The PDK used here is ASAP7 with modified .lib files: the timing, capacitance and power values were changed, while the .lef, .gds and wire RC files are unchanged. All results below are for the modified .lib, and differ from what the original PDK gives.

**src/rtl/fetch_controller_pkg.sv**
```systemverilog
// fetch_controller_pkg: shared state encoding, sizing constants and FIFO entry layout
package fetch_controller_pkg;

    localparam int ADDR_STRIDE = 2;
    localparam int MAX_BEATS   = 8;
    localparam int BEAT_W      = 15;
    localparam int TAG_W       = 3;

    typedef enum logic [1:0] {
        IDLE  = 2'd0,
        FETCH = 2'd1,
        DRAIN = 2'd2,
        DONE  = 2'd3
    } state_t;

    typedef struct packed {
        logic [BEAT_W-1:0] beat1;
        logic [BEAT_W-1:0] beat2;
        logic [TAG_W-1:0]  tag;
    } entry_t;

endpackage

```
**src/rtl/fetch_skid_fifo.sv**
```systemverilog
// fetch_skid_fifo: 2-entry in-order FIFO of fetched beats with synchronous flush
module fetch_skid_fifo
    import fetch_controller_pkg::*;
(
    input  logic   clock,
    input  logic   reset_n,
    input  logic   push,
    input  logic   pop,
    input  logic   flush,
    input  entry_t din,
    output entry_t dout,
    output logic   full,
    output logic   empty
);

    entry_t     mem [2];
    logic       wr_ptr;
    logic       rd_ptr;
    logic [1:0] count;

    assign full  = count == 2'd2;
    assign empty = count == 2'd0;
    assign dout  = mem[rd_ptr];

    // store on push, advance the head on pop, drop everything on flush
    always_ff @(posedge clock or negedge reset_n) begin
        if (!reset_n) begin
            mem[0] <= '0;
            mem[1] <= '0;
            wr_ptr <= 1'b0;
            rd_ptr <= 1'b0;
            count  <= 2'd0;
        end else if (flush) begin
            wr_ptr <= 1'b0;
            rd_ptr <= 1'b0;
            count  <= 2'd0;
        end else begin
            if (push && !full) begin
                mem[wr_ptr] <= din;
                wr_ptr      <= ~wr_ptr;
            end
            if (pop && !empty)
                rd_ptr <= ~rd_ptr;
            count <= count + {1'b0, push && !full} - {1'b0, pop && !empty};
        end
    end

endmodule

```
**src/rtl/fetch_controller.sv**
```systemverilog
// fetch_controller: burst read sequencer feeding a 2-entry skid FIFO toward the accumulate stage
module fetch_controller
    import fetch_controller_pkg::*;
#(
    parameter int ADDR_STRIDE = fetch_controller_pkg::ADDR_STRIDE,
    parameter int MAX_BEATS   = fetch_controller_pkg::MAX_BEATS
) (
    input  logic              clock,
    input  logic              reset_n,
    input  logic              start,
    input  logic              abort,
    input  logic [15:0]       base_addr1,
    input  logic [15:0]       base_addr2,
    input  logic [3:0]        length,
    output logic [15:0]       ReadAddress1,
    output logic [15:0]       ReadAddress2,
    output logic              rd_en,
    input  logic [127:0]      ReadBus1,
    input  logic [127:0]      ReadBus2,
    output logic              out_valid,
    input  logic              out_ready,
    output logic [BEAT_W-1:0] AccumlateOut1,
    output logic [BEAT_W-1:0] AccumlateOut2,
    output logic [TAG_W-1:0]  store_count,
    output logic              busy,
    output logic              done
);

    state_t           state;
    logic [3:0]       len;
    logic [3:0]       issued;
    logic [3:0]       popped;
    logic [TAG_W-1:0] rd_tag;
    entry_t           head;
    entry_t           wr_entry;
    logic             full;
    logic             empty;
    logic             push;
    logic             pop;
    logic             credit;
    logic             can_issue;
    logic [2:0]       entries;
    logic             unused_bus;

    // the read in flight (rd_en high) lands in the FIFO at the end of this cycle
    assign push      = rd_en & ~abort;
    assign pop       = out_valid & out_ready;
    assign out_valid = ~empty;
    assign entries   = {1'b0, full, ~full & ~empty};
    assign credit    = entries + {2'b0, rd_en} < 3'd2 + {2'b0, pop};
    assign can_issue = credit && issued < len;
    assign wr_entry  = '{beat1: ReadBus1[BEAT_W-1:0], beat2: ReadBus2[BEAT_W-1:0], tag: rd_tag};
    assign AccumlateOut1 = head.beat1;
    assign AccumlateOut2 = head.beat2;
    assign store_count   = head.tag;
    assign unused_bus    = ^{ReadBus1[127:BEAT_W], ReadBus2[127:BEAT_W]};

    // sequence bursts, issue reads under credit and register all control outputs
    always_ff @(posedge clock or negedge reset_n) begin
        if (!reset_n) begin
            state        <= IDLE;
            ReadAddress1 <= '0;
            ReadAddress2 <= '0;
            rd_en        <= 1'b0;
            busy         <= 1'b0;
            done         <= 1'b0;
            len          <= '0;
            issued       <= '0;
            popped       <= '0;
            rd_tag       <= '0;
        end else begin
            rd_en <= 1'b0;
            done  <= 1'b0;
            if (abort) begin
                state <= IDLE;
                busy  <= 1'b0;
            end else begin
                case (state)
                    IDLE: if (start) begin
                        len          <= length > 4'(MAX_BEATS) ? 4'(MAX_BEATS) : length;
                        issued       <= 4'd1;
                        popped       <= '0;
                        rd_tag       <= '0;
                        ReadAddress1 <= base_addr1;
                        ReadAddress2 <= base_addr2;
                        rd_en        <= length != 4'd0;
                        done         <= length == 4'd0;
                        busy         <= 1'b1;
                        state        <= length != 4'd0 ? FETCH : DONE;
                    end
                    FETCH: begin
                        if (can_issue) begin
                            rd_en        <= 1'b1;
                            ReadAddress1 <= ReadAddress1 + 16'(ADDR_STRIDE);
                            ReadAddress2 <= ReadAddress2 + 16'(ADDR_STRIDE);
                            issued       <= issued + 4'd1;
                            rd_tag       <= issued[TAG_W-1:0];
                        end
                        if (rd_en && issued == len)
                            state <= DRAIN;
                    end
                    DRAIN: if (pop && popped + 4'd1 == len) begin
                        state <= DONE;
                        done  <= 1'b1;
                    end
                    DONE: begin
                        state <= IDLE;
                        busy  <= 1'b0;
                    end
                    default: state <= IDLE;
                endcase
                if (pop)
                    popped <= popped + 4'd1;
            end
        end
    end

    fetch_skid_fifo u_fifo (
        .clock   (clock),
        .reset_n (reset_n),
        .push    (push),
        .pop     (pop),
        .flush   (abort),
        .din     (wr_entry),
        .dout    (head),
        .full    (full),
        .empty   (empty)
    );

endmodule

```
**config.mk**
```make
export PLATFORM = asap7
export DESIGN_NAME = fetch_controller
export DESIGN_NICKNAME = d
export VERILOG_FILES = /design/src/rtl/fetch_controller_pkg.sv /design/src/rtl/fetch_skid_fifo.sv /design/src/rtl/fetch_controller.sv
export SDC_FILE = /design/constraint.sdc
export NUM_CORES = 1
export LEC_CHECK = 0
export BUFFER_PORTS_ARGS = -buffer_cell BUFx2_ASAP7_75t_R
export CELL_PAD_IN_SITES_DETAIL_PLACEMENT = 0
export CELL_PAD_IN_SITES_GLOBAL_PLACEMENT = 1
export CORE_AREA = 0.8 0.8 17.1 17.3
export CORNER = WC
export DETAILED_ROUTE_END_ITERATION = 8
export DIE_AREA = 0 0 17.9 18.1
export GPL_TIMING_DRIVEN = 0
export PLACE_DENSITY_LB_ADDON = 0.1
export RECOVER_POWER = 25
export SLEW_MARGIN = 10
export SYNTH_ARGS = -nofsm -noshare
export SYNTH_HDL_FRONTEND = slang
export SYNTH_SLANG_ARGS = --single-unit
export WC_NLDM_LIB_FILES = /design/modified/asap7sc7p5t_AO_RVT_SS_nldm_211120.lib /design/modified/asap7sc7p5t_INVBUF_RVT_SS_nldm_220122.lib /design/modified/asap7sc7p5t_OA_RVT_SS_nldm_211120.lib /design/modified/asap7sc7p5t_SIMPLE_RVT_SS_nldm_211120.lib /design/modified/asap7sc7p5t_SEQ_RVT_SS_nldm_220123.lib
```
**constraint.sdc**
```tcl
# times in ps, capacitances in fF
create_clock -name clock -period 1650 [get_ports clock]
set_input_delay 82.5 -clock clock [delete_from_list [all_inputs] [get_ports clock]]
set_output_delay 82.5 -clock clock [all_outputs]
set_load 2 [all_outputs]
```
**asap7_excerpts/config.mk**
```make
# Some lines of asap7/config.mk
# The design's config.mk overrides what is set with ?=.
export DONT_USE_CELLS          = *x1p*_ASAP7* *xp*_ASAP7*
export DONT_USE_CELLS          += SDF* ICG*
export IO_PLACER_H             ?= M4
export IO_PLACER_V             ?= M5
export PLACE_DENSITY ?= 0.60
export MIN_ROUTING_LAYER       ?= M2
export MIN_CLK_ROUTING_LAYER   ?= M4
export MAX_ROUTING_LAYER       ?= M7
```
**asap7_excerpts/tech.lef**
```lef
# Some lines of asap7/lef/asap7_tech_1x_201209.lef
LAYER M2
  TYPE ROUTING ;
  DIRECTION HORIZONTAL ;
  WIDTH 0.018 ;
  PITCH 0.045 0.036 ;
END M2
LAYER M3
  TYPE ROUTING ;
  DIRECTION VERTICAL ;
  PITCH 0.036 ;
  WIDTH 0.018 ;
END M3
LAYER M4
  TYPE ROUTING ;
  DIRECTION HORIZONTAL ;
  PITCH 0.048 ;
  WIDTH 0.024 ;
END M4
LAYER M5
  TYPE ROUTING ;
  DIRECTION VERTICAL ;
  PITCH 0.048 ;
  WIDTH 0.024 ;
END M5
LAYER M6
  TYPE ROUTING ;
  DIRECTION HORIZONTAL ;
  PITCH 0.064 ;
  WIDTH 0.032 ;
END M6
LAYER M7
  TYPE ROUTING ;
  DIRECTION VERTICAL ;
  PITCH 0.064 ;
  WIDTH 0.032 ;
  TYPE ROUTING ;
  DIRECTION VERTICAL ;
END M7
# Some lines of asap7/lef/asap7sc7p5t_28_R_1x_220121a.lef
SITE asap7sc7p5t
  CLASS CORE ;
  SIZE 0.054 BY 0.270 ;
END asap7sc7p5t
```
**asap7_excerpts/setRC.tcl**
```tcl
# Some lines of asap7/setRC.tcl
# Resistance in kohm and capacitance in fF, per um of wire. Final timing uses extracted values instead.
set_layer_rc -layer M2 -resistance 4.62311E-02 -capacitance 1.84542E-01
set_layer_rc -layer M3 -resistance 3.63251E-02 -capacitance 1.53955E-01
set_layer_rc -layer M4 -resistance 2.03083E-02 -capacitance 1.89434E-01
set_layer_rc -layer M5 -resistance 1.93005E-02 -capacitance 1.71593E-01
set_layer_rc -layer M6 -resistance 1.18619E-02 -capacitance 1.76146E-01
set_layer_rc -layer M7 -resistance 1.25311E-02 -capacitance 1.47030E-01
set_wire_rc -signal -resistance 3.23151E-02 -capacitance 1.73323E-01
set_wire_rc -clock -resistance 5.13971E-02 -capacitance 1.44549E-01
```
**asap7_excerpts/modified/cells.lib**
```liberty
/* Modified .lib (not the original ASAP7 values) */
/* An excerpt, not the whole library; the values are the modified ones that the flow read. It holds,
   for a selection of cell families, the type with the most instances after synthesis (run 1). Some
   cells of the worst setup path after layout (run 1) are included. Some of that path's arcs have
   their delay table, with only the index points near the path's slews and loads. Of an arc's
   conditions, only those that set its delay on the path are kept. Further tables are examples, with
   their first few index points only. Units and nominal conditions, the same in each file, are given
   once. Everything else is left out. */
/* /design/modified/asap7sc7p5t_AO_RVT_SS_nldm_211120.lib (modified) */
library (asap7sc7p5t_AO_RVT_SS_nldm_211120) {
  delay_model : table_lookup;
  capacitive_load_unit (1,ff);
  leakage_power_unit : "1pW";
  time_unit : "1ps";
  voltage_unit : "1V";
  input_threshold_pct_fall : 50;
  input_threshold_pct_rise : 50;
  nom_voltage : 0.63;
  output_threshold_pct_fall : 50;
  output_threshold_pct_rise : 50;
  slew_lower_threshold_pct_fall : 10;
  slew_lower_threshold_pct_rise : 10;
  slew_upper_threshold_pct_fall : 90;
  slew_upper_threshold_pct_rise : 90;
  lu_table_template (delay_template_7x7_x1) {
    variable_1 : input_net_transition;
    variable_2 : total_output_net_capacitance;
  }
  power_lut_template (power_template_7x7_x1) {
    variable_1 : input_transition_time;
    variable_2 : total_output_net_capacitance;
  }
  cell (AO21x1_ASAP7_75t_R) {
    area : 0.08748;
    leakage_power () {
      value : 781.829;
    }
    pin (Y) {
      direction : output;
      function : "(A1 * A2) + (B)";
      timing () {
        related_pin : "A1";
        timing_sense : positive_unate;
        timing_type : combinational;
        cell_rise (delay_template_7x7_x1) {
          index_1 ("5, 10, 20");
          index_2 ("0.72, 1.44, 2.88");
          values ( \
            "25.2663, 30.6428, 40.5484", \
            "26.5593, 31.939, 41.8431", \
            "29.06, 34.4046, 44.312" \
          );
        }
      }
      internal_power () {
        related_pin : "B";
        when : "(!A1 * !A2)";
        rise_power (power_template_7x7_x1) {
          index_1 ("5, 10");
          index_2 ("0.72, 1.44, 2.88");
          values ( \
            "0.0916498, 0.0946564, 0.0969541", \
            "0.088995, 0.0921179, 0.0946327" \
          );
        }
      }
    }
    pin (A1) {
      direction : input;
      capacitance : 0.40646;
    }
    pin (A2) {
      direction : input;
      capacitance : 0.417319;
    }
    pin (B) {
      direction : input;
      capacitance : 0.418021;
    }
  }
}
/* /design/modified/asap7sc7p5t_INVBUF_RVT_SS_nldm_220122.lib (modified) */
library (asap7sc7p5t_INVBUF_RVT_SS_nldm_211120) {
  lu_table_template (delay_template_7x7_x1) {
    variable_1 : input_net_transition;
    variable_2 : total_output_net_capacitance;
  }
  power_lut_template (power_template_7x7_x1) {
    variable_1 : input_transition_time;
    variable_2 : total_output_net_capacitance;
  }
  cell (BUFx2_ASAP7_75t_R) {
    area : 0.0729;
    leakage_power () {
      value : 1037.25;
    }
    pin (Y) {
      direction : output;
      function : "A";
      timing () {
        related_pin : "A";
        timing_sense : positive_unate;
        timing_type : combinational;
        cell_rise (delay_template_7x7_x1) {
          index_1 ("10, 20");
          index_2 ("1.44, 2.88");
          values ( \
            "42.3498, 50.9172", \
            "48.1342, 56.6243" \
          );
        }
        cell_fall (delay_template_7x7_x1) {
          index_1 ("20, 40, 80, 160, 320");
          index_2 ("1.44, 2.88, 5.76, 11.52, 23.04");
          values ( \
            "53.063, 60.5473, 73.2666, 96.6148, 141.896", \
            "64.3826, 71.8793, 84.548, 107.654, 152.83", \
            "82.2486, 90.2421, 103.398, 126.873, 171.991", \
            "105.607, 114.458, 128.304, 152.383, 197.793", \
            "135.614, 145.533, 160.637, 185.548, 231.132" \
          );
        }
      }
      internal_power () {
        related_pin : "A";
        rise_power (power_template_7x7_x1) {
          index_1 ("5, 10");
          index_2 ("1.44, 2.88");
          values ( \
            "0.0931151, 0.0973563", \
            "0.0918279, 0.0959269" \
          );
        }
      }
    }
    pin (A) {
      direction : input;
      capacitance : 0.390005;
    }
  }
  cell (INVx1_ASAP7_75t_R) {
    area : 0.04374;
    leakage_power () {
      value : 360.651;
    }
    pin (Y) {
      direction : output;
      function : "!A";
      timing () {
        related_pin : "A";
        timing_sense : negative_unate;
        timing_type : combinational;
        cell_rise (delay_template_7x7_x1) {
          index_1 ("5, 10, 20");
          index_2 ("0.72, 1.44");
          values ( \
            "12.8175, 18.8641", \
            "15.1001, 21.1884", \
            "19.6209, 25.8372" \
          );
        }
      }
    }
    pin (A) {
      direction : input;
      capacitance : 0.584554;
    }
  }
}
/* /design/modified/asap7sc7p5t_OA_RVT_SS_nldm_211120.lib (modified) */
library (asap7sc7p5t_OA_RVT_SS_nldm_211120) {
  lu_table_template (delay_template_7x7_x1) {
    variable_1 : input_net_transition;
    variable_2 : total_output_net_capacitance;
  }
  cell (OA21x2_ASAP7_75t_R) {
    area : 0.10206;
    leakage_power () {
      value : 923.402;
    }
    pin (Y) {
      direction : output;
      function : "(A1 * B) + (A2 * B)";
      timing () {
        related_pin : "B";
        timing_sense : positive_unate;
        timing_type : combinational;
        when : "(A1 * !A2)";
        cell_rise (delay_template_7x7_x1) {
          index_1 ("10, 20, 40, 80");
          index_2 ("1.44, 2.88");
          values ( \
            "38.6278, 45.4514", \
            "41.5808, 48.4175", \
            "47.4213, 54.2539", \
            "57.1611, 64.1929" \
          );
        }
      }
    }
    pin (A1) {
      direction : input;
      capacitance : 0.436054;
    }
    pin (A2) {
      direction : input;
      capacitance : 0.461485;
    }
    pin (B) {
      direction : input;
      capacitance : 0.451867;
    }
  }
}
/* /design/modified/asap7sc7p5t_SIMPLE_RVT_SS_nldm_211120.lib (modified) */
library (asap7sc7p5t_SIMPLE_RVT_SS_nldm_211120) {
  lu_table_template (delay_template_7x7_x1) {
    variable_1 : input_net_transition;
    variable_2 : total_output_net_capacitance;
  }
  cell (AND2x2_ASAP7_75t_R) {
    area : 0.08748;
    leakage_power () {
      value : 1061.48;
    }
    pin (Y) {
      direction : output;
      function : "(A * B)";
      timing () {
        related_pin : "A";
        timing_sense : positive_unate;
        timing_type : combinational;
        cell_rise (delay_template_7x7_x1) {
          index_1 ("5, 10");
          index_2 ("1.44, 2.88, 5.76");
          values ( \
            "38.531, 46.2569, 59.8645", \
            "40.4726, 48.1947, 61.8119" \
          );
        }
      }
    }
    pin (A) {
      direction : input;
      capacitance : 0.451971;
    }
    pin (B) {
      direction : input;
      capacitance : 0.495292;
    }
  }
  cell (NAND2x1_ASAP7_75t_R) {
    area : 0.08748;
    leakage_power () {
      value : 407.96;
    }
    pin (Y) {
      direction : output;
      function : "(!A) + (!B)";
      timing () {
        related_pin : "A";
        timing_sense : negative_unate;
        timing_type : combinational;
        cell_rise (delay_template_7x7_x1) {
          index_1 ("80, 160");
          index_2 ("0.72, 1.44");
          values ( \
            "35.0584, 42.2591", \
            "47.6262, 57.5053" \
          );
        }
      }
    }
    pin (A) {
      direction : input;
      capacitance : 0.860156;
    }
    pin (B) {
      direction : input;
      capacitance : 0.859733;
    }
  }
  cell (NOR2x1_ASAP7_75t_R) {
    area : 0.08748;
    leakage_power () {
      value : 513.961;
    }
    pin (Y) {
      direction : output;
      function : "(!A * !B)";
      timing () {
        related_pin : "A";
        timing_sense : negative_unate;
        timing_type : combinational;
        cell_rise (delay_template_7x7_x1) {
          index_1 ("5, 10");
          index_2 ("0.72, 1.44, 2.88");
          values ( \
            "18.8253, 25.103, 37.5212", \
            "21.0287, 27.3529, 39.8222" \
          );
        }
      }
    }
    pin (A) {
      direction : input;
      capacitance : 0.714556;
    }
    pin (B) {
      direction : input;
      capacitance : 0.726297;
    }
  }
  cell (OR3x1_ASAP7_75t_R) {
    area : 0.08748;
    leakage_power () {
      value : 877.27;
    }
    pin (Y) {
      direction : output;
      function : "(A) + (B) + (C)";
      timing () {
        related_pin : "A";
        timing_sense : positive_unate;
        timing_type : combinational;
        cell_rise (delay_template_7x7_x1) {
          index_1 ("5, 10");
          index_2 ("0.72, 1.44");
          values ( \
            "18.8658, 23.6451", \
            "20.5761, 25.379" \
          );
        }
      }
    }
    pin (A) {
      direction : input;
      capacitance : 0.389917;
    }
    pin (B) {
      direction : input;
      capacitance : 0.362741;
    }
    pin (C) {
      direction : input;
      capacitance : 0.363111;
    }
  }
  cell (TIEHIx1_ASAP7_75t_R) {
    area : 0.04374;
    leakage_power () {
      value : 0.654542;
    }
    pin (H) {
      direction : output;
      function : "1";
    }
  }
  cell (XNOR2x2_ASAP7_75t_R) {
    area : 0.16038;
    leakage_power () {
      value : 2033.58;
    }
    pin (Y) {
      direction : output;
      function : "(A * B) + (!A * !B)";
      timing () {
        related_pin : "A";
        timing_sense : positive_unate;
        timing_type : combinational;
        when : "B";
        cell_rise (delay_template_7x7_x1) {
          index_1 ("5, 10, 20");
          index_2 ("1.44, 2.88, 5.76");
          values ( \
            "46.4053, 54.9694, 69.7667", \
            "48.3312, 56.8983, 71.697", \
            "52.1268, 60.6783, 75.4816" \
          );
        }
      }
    }
    pin (A) {
      direction : input;
      capacitance : 0.956322;
    }
    pin (B) {
      direction : input;
      capacitance : 0.910318;
    }
  }
}
/* /design/modified/asap7sc7p5t_SEQ_RVT_SS_nldm_220123.lib (modified) */
library (asap7sc7p5t_SEQ_RVT_SS_nldm_220123) {
  lu_table_template (delay_template_7x7) {
    variable_1 : input_net_transition;
    variable_2 : total_output_net_capacitance;
  }
  power_lut_template (passive_power_template_7x1) {
    variable_1 : input_transition_time;
  }
  cell (DFFASRHQNx1_ASAP7_75t_R) {
    area : 0.37908;
    leakage_power () {
      value : 2402.63;
    }
    pin (QN) {
      direction : output;
      function : "IQN";
      timing () {
        related_pin : "CLK";
        timing_sense : non_unate;
        timing_type : rising_edge;
        cell_fall (delay_template_7x7) {
          index_1 ("20, 40, 80");
          index_2 ("0.72, 1.44, 2.88");
          values ( \
            "83.3026, 92.3728, 106.15", \
            "90.0008, 99.07, 112.857", \
            "100.686, 109.79, 123.578" \
          );
        }
      }
    }
    pin (CLK) {
      direction : input;
      capacitance : 0.433982;
      internal_power () {
        when : "(!D * !RESETN * !SETN * !QN)";
        rise_power (passive_power_template_7x1) {
          index_1 ("5, 10, 20");
          values ( \
            "0.152833, 0.151701, 0.149908" \
          );
        }
      }
    }
    pin (D) {
      direction : input;
      capacitance : 0.527811;
    }
    pin (RESETN) {
      direction : input;
      capacitance : 0.704025;
    }
    pin (SETN) {
      direction : input;
      capacitance : 1.02641;
    }
    ff (IQN,IQNN) {
      clear : "!SETN";
      clocked_on : "CLK";
      next_state : "!D";
      preset : "!RESETN";
    }
  }
}
```
The following results are with the modified .lib, not the original.
Use of the excerpt's cells after synthesis (run 1)
- cells by type (library cell ; count ; area of all instances (µm²)):
    DFFASRHQNx1 ; 122 ; 46.248
    BUFx2 ; 106 ; 7.727
    INVx1 ; 95 ; 4.155
    AO21x1 ; 89 ; 7.786
    OA21x2 ; 62 ; 6.328
    NAND2x1 ; 49 ; 4.287
    NOR2x1 ; 42 ; 3.674
    AND2x2 ; 41 ; 3.587
    OR3x1 ; 24 ; 2.100
    XNOR2x2 ; 7 ; 1.123
    TIEHIx1 ; 1 ; 0.044
    other types (27) ; 154 ; 17.890
    all cells ; 792 ; 104.947

Slew, load and delay along the final worst setup path (run 1)
Extracted parasitics: loads include the wires, and delays are computed at the effective capacitance, not at the whole load.
- kind: reg2out
- launch clock arrival: 194.0 ps
- arc by arc (library cell ; pins ; edge in and out ; wire delay to the input (ps) ; slew at the input (ps) ; fanout ; load (fF) ; cell delay (ps) ; output arrival (ps)):
    DFFASRHQNx1 ; CLK to QN ; rise to fall ; 0.0 ; 34.8 ; 1 ; 0.43 ; 84.7 ; 278.6
    BUFx2 ; A to Y ; fall to fall ; 0.0 ; 29.7 ; 4 ; 3.12 ; 67.0 ; 345.6
    BUFx2 ; A to Y ; fall to fall ; 0.4 ; 37.9 ; 10 ; 8.99 ; 95.2 ; 441.2
    BUFx2 ; A to Y ; fall to fall ; 2.1 ; 88.2 ; 10 ; 11.11 ; 126.8 ; 570.0
    NAND2x1 ; A to Y ; fall to rise ; 0.6 ; 107.3 ; 1 ; 0.54 ; 37.3 ; 608.0
    OA21x2 ; B to Y ; rise to rise ; 0.0 ; 38.9 ; 1 ; 0.69 ; 43.5 ; 651.6
    BUFx2 ; A to Y ; rise to rise ; 0.1 ; 19.6 ; 1 ; 2.35 ; 53.1 ; 704.8
- arrival: 705.1 ps
- data required time: 1567.5 ps
- setup slack: 862.4 ps

The following results are with the modified .lib, not the original.
==> results of run 1 <==
==> per-layer routing <==
metal	up-vias	wire length [µm]	track usage [%]
M6	0	0	0
M1	3134	-	-
M5	0	50	2.092
M3	430	1198	19.05
M2	4442	987	21.37
M4	77	239	3.479
M7	-	0	0
==> where the power goes <==
group          internal, mW  switching (mW)
clock network        0.0408          0.0264
logic                 0.106          0.0845
registers            0.0793          0.0213
==> cells by family after synthesis <==
kind of cell              count (synthesis)
buffers and inverters                   228
AOI/OAI and AO/OA                       216
and+or+nand+nor                         214
DFF                                     122
xor gates and xnor gates                 11
other                                     1
==> final cells by class <==
class                      instances  area [µm²]
clock buffer                      27       5.847
multi-input combinational        441       43.64
tie                              122       5.336
sequential                       122       46.25
clock inverter                     5      0.2916
timing repair buffer             224       16.61
tap                              122       3.558
inverter                          97       4.316
buffer                           131       10.70
fill                            1545       131.2
==> cell usage in the layout, fill, tap and decap left out, types with 18 or more instances in the layout <==
| master | instances |
|---|---|
| OR3x1 | 24 |
| NAND2x1 | 49 |
| DFFASRHQNx1 | 122 |
| AO21x1 | 89 |
| INVx1 | 95 |
| BUFx10 | 20 |
| NOR2x1 | 42 |
| AND3x1 | 18 |
| AND2x2 | 41 |
| OA21x2 | 62 |
| TIEHIx1 | 122 |
| BUFx2 | 328 |
==> worst min path at each step <==
stage                               start               end  slack [ps]  depth (start not counted)
after floorplan                   reset_n   ReadAddress1[0]          55                          0
after CTS                  base_addr1[12]  ReadAddress1[12]           2                          4
after global placement    ReadAddress1[8]   ReadAddress1[8]          84                          1
final                      base_addr2[14]  ReadAddress2[14]          15                          4
after global routing       base_addr2[14]  ReadAddress2[14]           1                          4
after detailed placement  ReadAddress1[8]   ReadAddress1[8]          85                          1
==> through the flow <==
step	instance area, µm²	hold WS [ps]
2_1_floorplan	110.2	55.10
3_3_place_gp	123.9	84.02
3_5_place_dp	125.1	85.36
4_1_cts	136.9	1.979
5_1_grt	136.5	1.432
6_report	136.5	14.95
==> timing repair <==
action,CTS,global route
hold buffers,77,5
endpoints found under the hold margin,182,5
gates resized for setup,0,0
==> worst max-delay path: stages, from the launching register on <==
cell and delay, ps:
DFFASRHQNx1 85, BUFx2 67, BUFx2 95, BUFx2 127, NAND2x1 37, OA21x2 44, BUFx2 53
==> sequential cells by signal, summed over array words and instances (netlist names), 3 cells and up <==
register	flops
ReadAddress1	16
ReadAddress2	16
issued	4
len	4
popped	4
rd_tag	3
u_fifo.mem	66
==> results.toml, run 1 <==
[synth]
synthTopCellsByCount = "DFFASRHQNx1, BUFx2, INVx1"
synth_xor_area_share_pct = 1.695
syn_inst = 792
synth_fa_ha_area_share_pct = 0
yosysTopAreaCell = "DFFASRHQNx1"
ys_types = 38
synth_seq_area_share_pct = 44.07
synth.top_cell.area_share_pct = 44.07
syn-cell-area_um2 = 104.9
synth_seq_cells = 122
synth.avg_cell_area_um2 = 0.1325
synthSimpleGateAreaFrac_pct = 18.38
synth_compound_area_share_pct = 21.51
synth_area_leaders = "DFFASRHQNx1, AO21x1, BUFx2"
synth.yosys.warnings = 1
yosysMostFrequentCell = "DFFASRHQNx1"
synth_comb_area_leader = "compound AO/OA/AOI/OAI gates"
synth-main-ff-cell = "DFFASRHQNx1"
async_reset_ff_share_pct = 100.0

[finish]
finalNonFillerCells = 1291
antennaDiodeCount = 0
drive_gt1_share_pct = 45.68
finalNetCount = 1453
area_growth_syn_to_layout_pct = 30.11
fin_util_pct = 51.00

[setup_path]
r2r_start = "state[0]"
reg2regPathDepth = 10
timing.rr.end = "len[2]"
critPathKind = "reg -> out"
crit_path_end = "AccumlateOut1[11]"
crit_fanout = 10
endpoint_kind = "primary output"
critPathArrivalTime_ps = 705
cp-start-kind = "flop"
required_ps = 1568
cp-startpoint = "u_fifo.rd_ptr"
r2r_setup_slack_ps = 985

[hold_path]
holdCritPathClass = "in -> reg"

[sta]
hold_viol = 0
rsz0062_at_grt = "no"
tns_ps = 0
drv_slew = 80
min_period_over_period_pct = 47.73
max_freq_ghz = 1.270
layout_setup_ws_ps = 862.4
tightest_slew_ps = 452.8
report.final.setup_viol = 0
period_minus_slack_ps = 787.6
max-slew-margin-rel_pct = -41.51
skew_ps = 12.69

[placed_design]
place_inst = 1177
dp_hpwl_um = 1808
place_ws_ps = 969.1
io_buffers = 139
finalWeightedCongestion = 0.5699

[power]
p_per_area_mw_per_mm2 = 2627
power.total_uw = 358.7
leakage_nw = 743.8
peakVddDrop_uv = 1320

[floorplan]
initial_utilization_pct = 39.20
dieArea_um2 = 324.0
dieHeight_um = 18.10
pin_count = 366
rows = 61
die_x_um = 17.90
core_um2 = 267.7

[grt]
grt_pass1_vias = 7470
grt_overflow = 0
grt_start_max_net_pins = 42
grt_usage_pct = 9.384
grt_first_pass_wirelength_um = 3834

[clock_network]
cts_made_buffers = 17
post-cts-setup-buffers = 0
cts_num_sinks = 122
cts_root_buffer = "BUFx4"
cts_tree = "done"
insertion_delay_ps = 197
htree_levels = 4
cts.reportedPaths.clkPinSlew_ps = 35
cts_max_path_buffers = 2

[detailed_routing]
antenna_left = 0
drt_pass1_iterations = 5
drc_errors = 0
drt_iter0_markers = 191
via_per_inst = 6.261
via_count = 8083
detail_route.wl_per_cell_um = 1.917
totalWireLength_um = 2475

[flow_run]
maxCapViolCount = 0

[status]
status = "complete, but fails checks"
violations = "max-slew violations"
Power figures use the tool's default switching activity.
==> run 2, diff against run 1 <==
--- a/config.mk
+++ b/config.mk
@@ -8,10 +8,10 @@
 export BUFFER_PORTS_ARGS = -buffer_cell BUFx2_ASAP7_75t_R
 export CELL_PAD_IN_SITES_DETAIL_PLACEMENT = 0
 export CELL_PAD_IN_SITES_GLOBAL_PLACEMENT = 1
-export CORE_AREA = 0.8 0.8 17.1 17.3
+export CORE_AREA = 0.8 0.8 17.8 18
 export CORNER = WC
 export DETAILED_ROUTE_END_ITERATION = 8
-export DIE_AREA = 0 0 17.9 18.1
+export DIE_AREA = 0 0 18.6 18.8
 export GPL_TIMING_DRIVEN = 0
 export PLACE_DENSITY_LB_ADDON = 0.1
 export RECOVER_POWER = 25
==> constraint.sdc (replaced) <==
# times in ps, capacitances in fF
create_clock -name clock -period 815 [get_ports clock]
set_input_delay 40.75 -clock clock [delete_from_list [all_inputs] [get_ports clock]]
set_output_delay 40.75 -clock clock [all_outputs]
set_load 2 [all_outputs]
The following results are with the modified .lib, not the original.
==> results.toml, run 2 (same netlist as run 1, synthesis figures left out) <==
[setup_path]
critPathKind = "reg -> out"
reg2regPathDepth = 8
endpoint_kind = "primary output"
critPathArrivalTime_ps = 697
crit_fanout = 10
cp-startpoint = "u_fifo.rd_ptr"
cp-start-kind = "flop"
r2r_start = "state[1]"
required_ps = 774

[finish]
fin_util_pct = 48.81
reg_top3 = "u_fifo.mem: 66 flops, ReadAddress1: 16 flops, ReadAddress2: 16 flops"
mostFrequentLayoutCell = "BUFx2"
finalNetCount = 1526
antennaDiodeCount = 0
finalNonFillerCells = 1365
area_growth_syn_to_layout_pct = 34.13
regMostFlops = "u_fifo.mem"
largest_register_ffs = 66
fillers = 1755
drive_gt1_share_pct = 48.75
final_cell_mix = "BUFx2, DFFASRHQNx1, TIEHIx1"

[clock_network]
cts_num_sinks = 122
cts_root_buffer = "BUFx4"
cts_tree = "done"
post-cts-setup-buffers = 0
insertion_delay_ps = 196
htree_levels = 4
cts.reportedPaths.clkPinSlew_ps = 35
cts_max_path_buffers = 2
cts_made_buffers = 17

[floorplan]
die_x_um = 18.60
initial_utilization_pct = 36.39
rows = 63
dieHeight_um = 18.80
pin_count = 366
core_um2 = 288.4
dieArea_um2 = 349.7

[detailed_routing]
drt_iter0_markers = 87
drc_errors = 0
totalWireLength_um = 2574
via_per_inst = 6.179
drt_pass1_iterations = 4
detail_route.wl_per_cell_um = 1.886
via_count = 8434
antenna_left = 0

[placed_design]
finalWeightedCongestion = 0.5581
dp_hpwl_um = 1853
io_buffers = 139
place_inst = 1181
place_ws_ps = 159.9

[grt]
grt_usage_pct = 9.264
grt_start_max_net_pins = 40
grt_pass1_vias = 7906
grt_first_pass_wirelength_um = 4049
grt_overflow = 0

[status]
violations = "max-slew violations"
status = "complete, but fails checks"

[sta]
tightest_slew_ps = 443.7
layout_setup_ws_ps = 77.37
hold_viol = 0
rsz0062_at_grt = "no"
max-slew-margin-rel_pct = -38.65
tns_ps = 0
min_period_over_period_pct = 90.51
drv_slew = 117
skew_ps = 11.69
period_minus_slack_ps = 737.6
report.final.setup_viol = 0
max_freq_ghz = 1.356

[power]
p_per_area_mw_per_mm2 = 5094
peakVddDrop_uv = 1448
leakage_nw = 768.1
power.total_uw = 717.1

[hold_path]
holdCritPathClass = "in -> reg"
hold_start = "start"
min_delay_path_depth = 5

[flow_run]
maxCapViolCount = 0
run 2: path summary, 6_finish.rpt:
| kind | endpoint | slack (ps) |
|---|---|---|
| max in group asynchronous | u_fifo.mem[30] | 460 |
| hold reg to reg | ReadAddress1[8] | 84 |
| min in group asynchronous | u_fifo.mem[47] | 35 |
| setup reg to reg | ReadAddress1[9] | 145 |
| hold / removal | rd_en | 13 |
| setup / recovery | store_count[2] | 77 |
run 2: per-stage QoR:
step	hold slack [ps]	area [µm²]
after global placement	84.87	124.0
after floorplan	13.35	110.2
after detailed placement	62.98	125.2
final	12.91	140.8
after global routing	2.615	140.8
after CTS	0.8162	141.2
run 2: cell type report:
| cell class | count | area [µm²] | area share, % |
|---|---|---|---|
| Tie cell | 122 | 5.336 | 3.791 |
| Sequential cell | 122 | 46.25 | 32.85 |
| Clock buffer | 27 | 5.059 | 3.594 |
| Multi-Input combinational cell | 441 | 43.64 | 31.00 |
| Buffer | 131 | 10.70 | 7.602 |
| Tap cell | 126 | 3.674 | 2.610 |
| Timing Repair Buffer | 297 | 21.68 | 15.40 |
| Clock inverter | 2 | 0.1166 | 0.08286 |
| Inverter | 97 | 4.316 | 3.066 |
run 2: what timing repair did:
action	in CTS	in global routing
endpoints found under the setup margin	0	0
gates resized for setup	0	0
hold buffers	148	7
endpoints found under the hold margin	229	7
run 2: report_power, final:
group          internal, mW  switching, mW
sequential            0.161         0.0438
combinational         0.217          0.174
clock                0.0693         0.0516
run 2: metal layers:
metal | global-route usage, % | wire (µm) | vias up
M1 | - | - | 3279
M6 | 0 | 0 | 0
M2 | 21.70 | 1063 | 4692
M4 | 2.622 | 205 | 67
M5 | 2.036 | 52 | 0
M3 | 18.95 | 1253 | 396
M7 | 0 | 0 | -
run 2: critical path, stage by stage (launching register included):
cell and delay (ps):
DFFASRHQNx1 84, BUFx2 66, BUFx2 93, BUFx2 126, NAND2x1 30, OA21x2 45, BUFx2 55
==> run 3, diff against run 2 <==
--- a/config.mk
+++ b/config.mk
@@ -5,13 +5,14 @@
 export SDC_FILE = /design/constraint.sdc
 export NUM_CORES = 1
 export LEC_CHECK = 0
+export ABC_AREA = 1
 export BUFFER_PORTS_ARGS = -buffer_cell BUFx2_ASAP7_75t_R
 export CELL_PAD_IN_SITES_DETAIL_PLACEMENT = 0
 export CELL_PAD_IN_SITES_GLOBAL_PLACEMENT = 1
-export CORE_AREA = 0.8 0.8 17.8 18
+export CORE_AREA = 0.8 0.8 18.2 18.4
 export CORNER = WC
 export DETAILED_ROUTE_END_ITERATION = 8
-export DIE_AREA = 0 0 18.6 18.8
+export DIE_AREA = 0 0 19 19.2
 export GPL_TIMING_DRIVEN = 0
 export PLACE_DENSITY_LB_ADDON = 0.1
 export RECOVER_POWER = 25
The following results are with the modified .lib, not the original.
==> results.toml, run 3 <==
[synth]
synth_compound_area_share_pct = 20.05
ys_types = 28
synth-main-ff-cell = "DFFASRHQNx1"
synth.top_cell.area_share_pct = 41.04
async_reset_ff_share_pct = 100.0
synthTopCellsByCount = "NAND2x1, DFFASRHQNx1, INVx1"
yosysMostFrequentCell = "NAND2x1"
synth_fa_ha_area_share_pct = 0
synth_area_leaders = "DFFASRHQNx1, NAND2x1, AO21x1"
yosysTopAreaCell = "DFFASRHQNx1"
synth_comb_area_leader = "simple AND/OR/NAND/NOR gates"
synth_seq_cells = 122
synth_xor_area_share_pct = 1.281
syn-cell-area_um2 = 112.7
synth.yosys.warnings = 1
synth_seq_area_share_pct = 41.04
syn_inst = 888
synth.avg_cell_area_um2 = 0.1269
synthSimpleGateAreaFrac_pct = 24.34

[finish]
finalNonFillerCells = 1492
design_area_um2 = 150.5
mostFrequentLayoutCell = "BUFx2"
antennaDiodeCount = 0
final_cell_mix = "BUFx2, NAND2x1, DFFASRHQNx1, TIEHIx1, INVx1"
reg_top3 = "u_fifo.mem: 66 flops, ReadAddress1: 16 flops, ReadAddress2: 16 flops"
drive_gt1_share_pct = 40.46
area_growth_syn_to_layout_pct = 33.56
finalNetCount = 1647
largest_register_ffs = 66
fillers = 1816
regMostFlops = "u_fifo.mem"
fin_util_pct = 49.32

[floorplan]
pin_count = 366
initial_utilization_pct = 36.93
core_um2 = 305.2
rows = 65
dieArea_um2 = 364.8
dieHeight_um = 19.20
die_x_um = 19

[clock_network]
post-cts-setup-buffers = 0
cts_tree = "done"
cts.reportedPaths.clkPinSlew_ps = 37
insertion_delay_ps = 195
cts_max_path_buffers = 2
htree_levels = 4
ctsHoldBuffers = 180
cts_num_sinks = 122
cts_made_buffers = 17
cts_root_buffer = "BUFx4"

[sta]
min_period_over_period_pct = 92.53
skew_ps = 13.11
whs_ps = 6.454
report.final.setup_viol = 0
layout_setup_ws_ps = 60.91
rsz0062_at_grt = "no"
drv_slew = 100
period_minus_slack_ps = 754.1
hold_viol = 0
tns_ps = 0
max-slew-margin-rel_pct = -41.21
max_freq_ghz = 1.326
tightest_slew_ps = 451.9

[grt]
grt_pass1_vias = 8491
grt_start_max_net_pins = 40
grt_first_pass_wirelength_um = 4097
grt_overflow = 0
grt_usage_pct = 8.784

[placed_design]
place_inst = 1280
finalWeightedCongestion = 0.5291
io_buffers = 138
dpl_cell_area_um2 = 133.0
place_ws_ps = 196.0
dp_hpwl_um = 1826

[status]
status = "complete, but fails checks"
violations = "max-slew violations"

[detailed_routing]
dr_wl_m4_um = 168
wl_m3_um = 1253
drt_iter0_markers = 125
totalWireLength_um = 2544
detail_route.wl_per_cell_um = 1.705
drt_pass1_iterations = 3
via_count = 8702
antenna_left = 0
wl_m2_um = 1069
via_per_inst = 5.832
drc_errors = 0

[power]
power.total_uw = 758.3
p_per_area_mw_per_mm2 = 5038
leakage_nw = 805.2
peakVddDrop_uv = 1296

[hold_path]
holdCritPathClass = "in -> reg"
hold_start = "out_ready"

[setup_path]
r2r_start = "state[1]"
crit_fanout = 10
endpoint_kind = "primary output"
critPathKind = "reg -> out"
r2r_setup_slack_ps = 169
cp-startpoint = "u_fifo.rd_ptr"
critPathArrivalTime_ps = 713
cp-start-kind = "flop"
required_ps = 774

[flow_run]
maxCapViolCount = 0
[run 3: cell count changes in the layout (fill, tap and decap cells not counted), sizes merged, moves of 13 or more]
| cell | before | now |
|---|---|---|
| AO21 | 89 | 104 |
| AOI21 | 8 | 35 |
| AND2 | 42 | 20 |
| OA21 | 62 | 37 |
| NOR2 | 42 | 105 |
| NAND2 | 49 | 128 |
| OR3 | 24 | 11 |
| INV | 99 | 124 |
| OAI21 | 15 | 37 |
| OA211 | 14 | 0 |
[run 3: per-layer routing]
| layer | global-route usage [%] | vias to the layer above | share of wire [%] |
|---|---|---|---|
| M4 | 2.285 | 75 | 6.6 |
| M3 | 18.26 | 320 | 49 |
| M6 | 0 | 0 | 0 |
| M2 | 20.40 | 4785 | 42 |
| M7 | 0 | - | 0 |
| M1 | - | 3522 | - |
| M5 | 1.784 | 0 | 2.1 |
[run 3: kinds of logic (layout without fill, tap and decap cells)]
logic type	count (synthesis)	count (layout)
buffers and inverters	234	587
DFF	122	122
other	1	122
AOI/OAI and AO/OA	222	222
and+or+nand+nor	300	300
xor gates and xnor gates	9	9
[run 3: layout make-up]
cell class	count	area, µm²	area share (%)
clock buffers	17	3.368	2.238
well taps	130	3.791	2.519
flip-flops and latches	122	46.25	30.73
multi-input cells	531	51.47	34.20
tie cells	122	5.336	3.545
repair buffers	322	23.75	15.78
inverters	112	4.986	3.313
clock inverters	14	1.618	1.075
plain buffers	122	9.944	6.607
[run 3: power breakdown]
group	switching (mW)	internal, mW	total [mW]	leakage, nW
Sequential	0.0476	0.165	0.213	177
Clock	0.0617	0.0520	0.114	47.8
Combinational	0.216	0.216	0.432	580
[run 3: critical path: stages, from the launching register on]
cell and delay (ps):
DFFASRHQNx1 87, BUFx2 66, BUFx2 97, BUFx2 114, AO21x1 46, BUFx2 49
BUFx2 58
[run 3: path summary, 6_finish.rpt]
check,end,depth (start not counted)
worst max-delay path,store_count[1],6
worst min-delay path,u_fifo.rd_ptr,5
worst max register to register,ReadAddress2[14],8
worst min register to register,busy,1
max in group asynchronous,popped[1],6
min in group asynchronous,u_fifo.mem[42],5
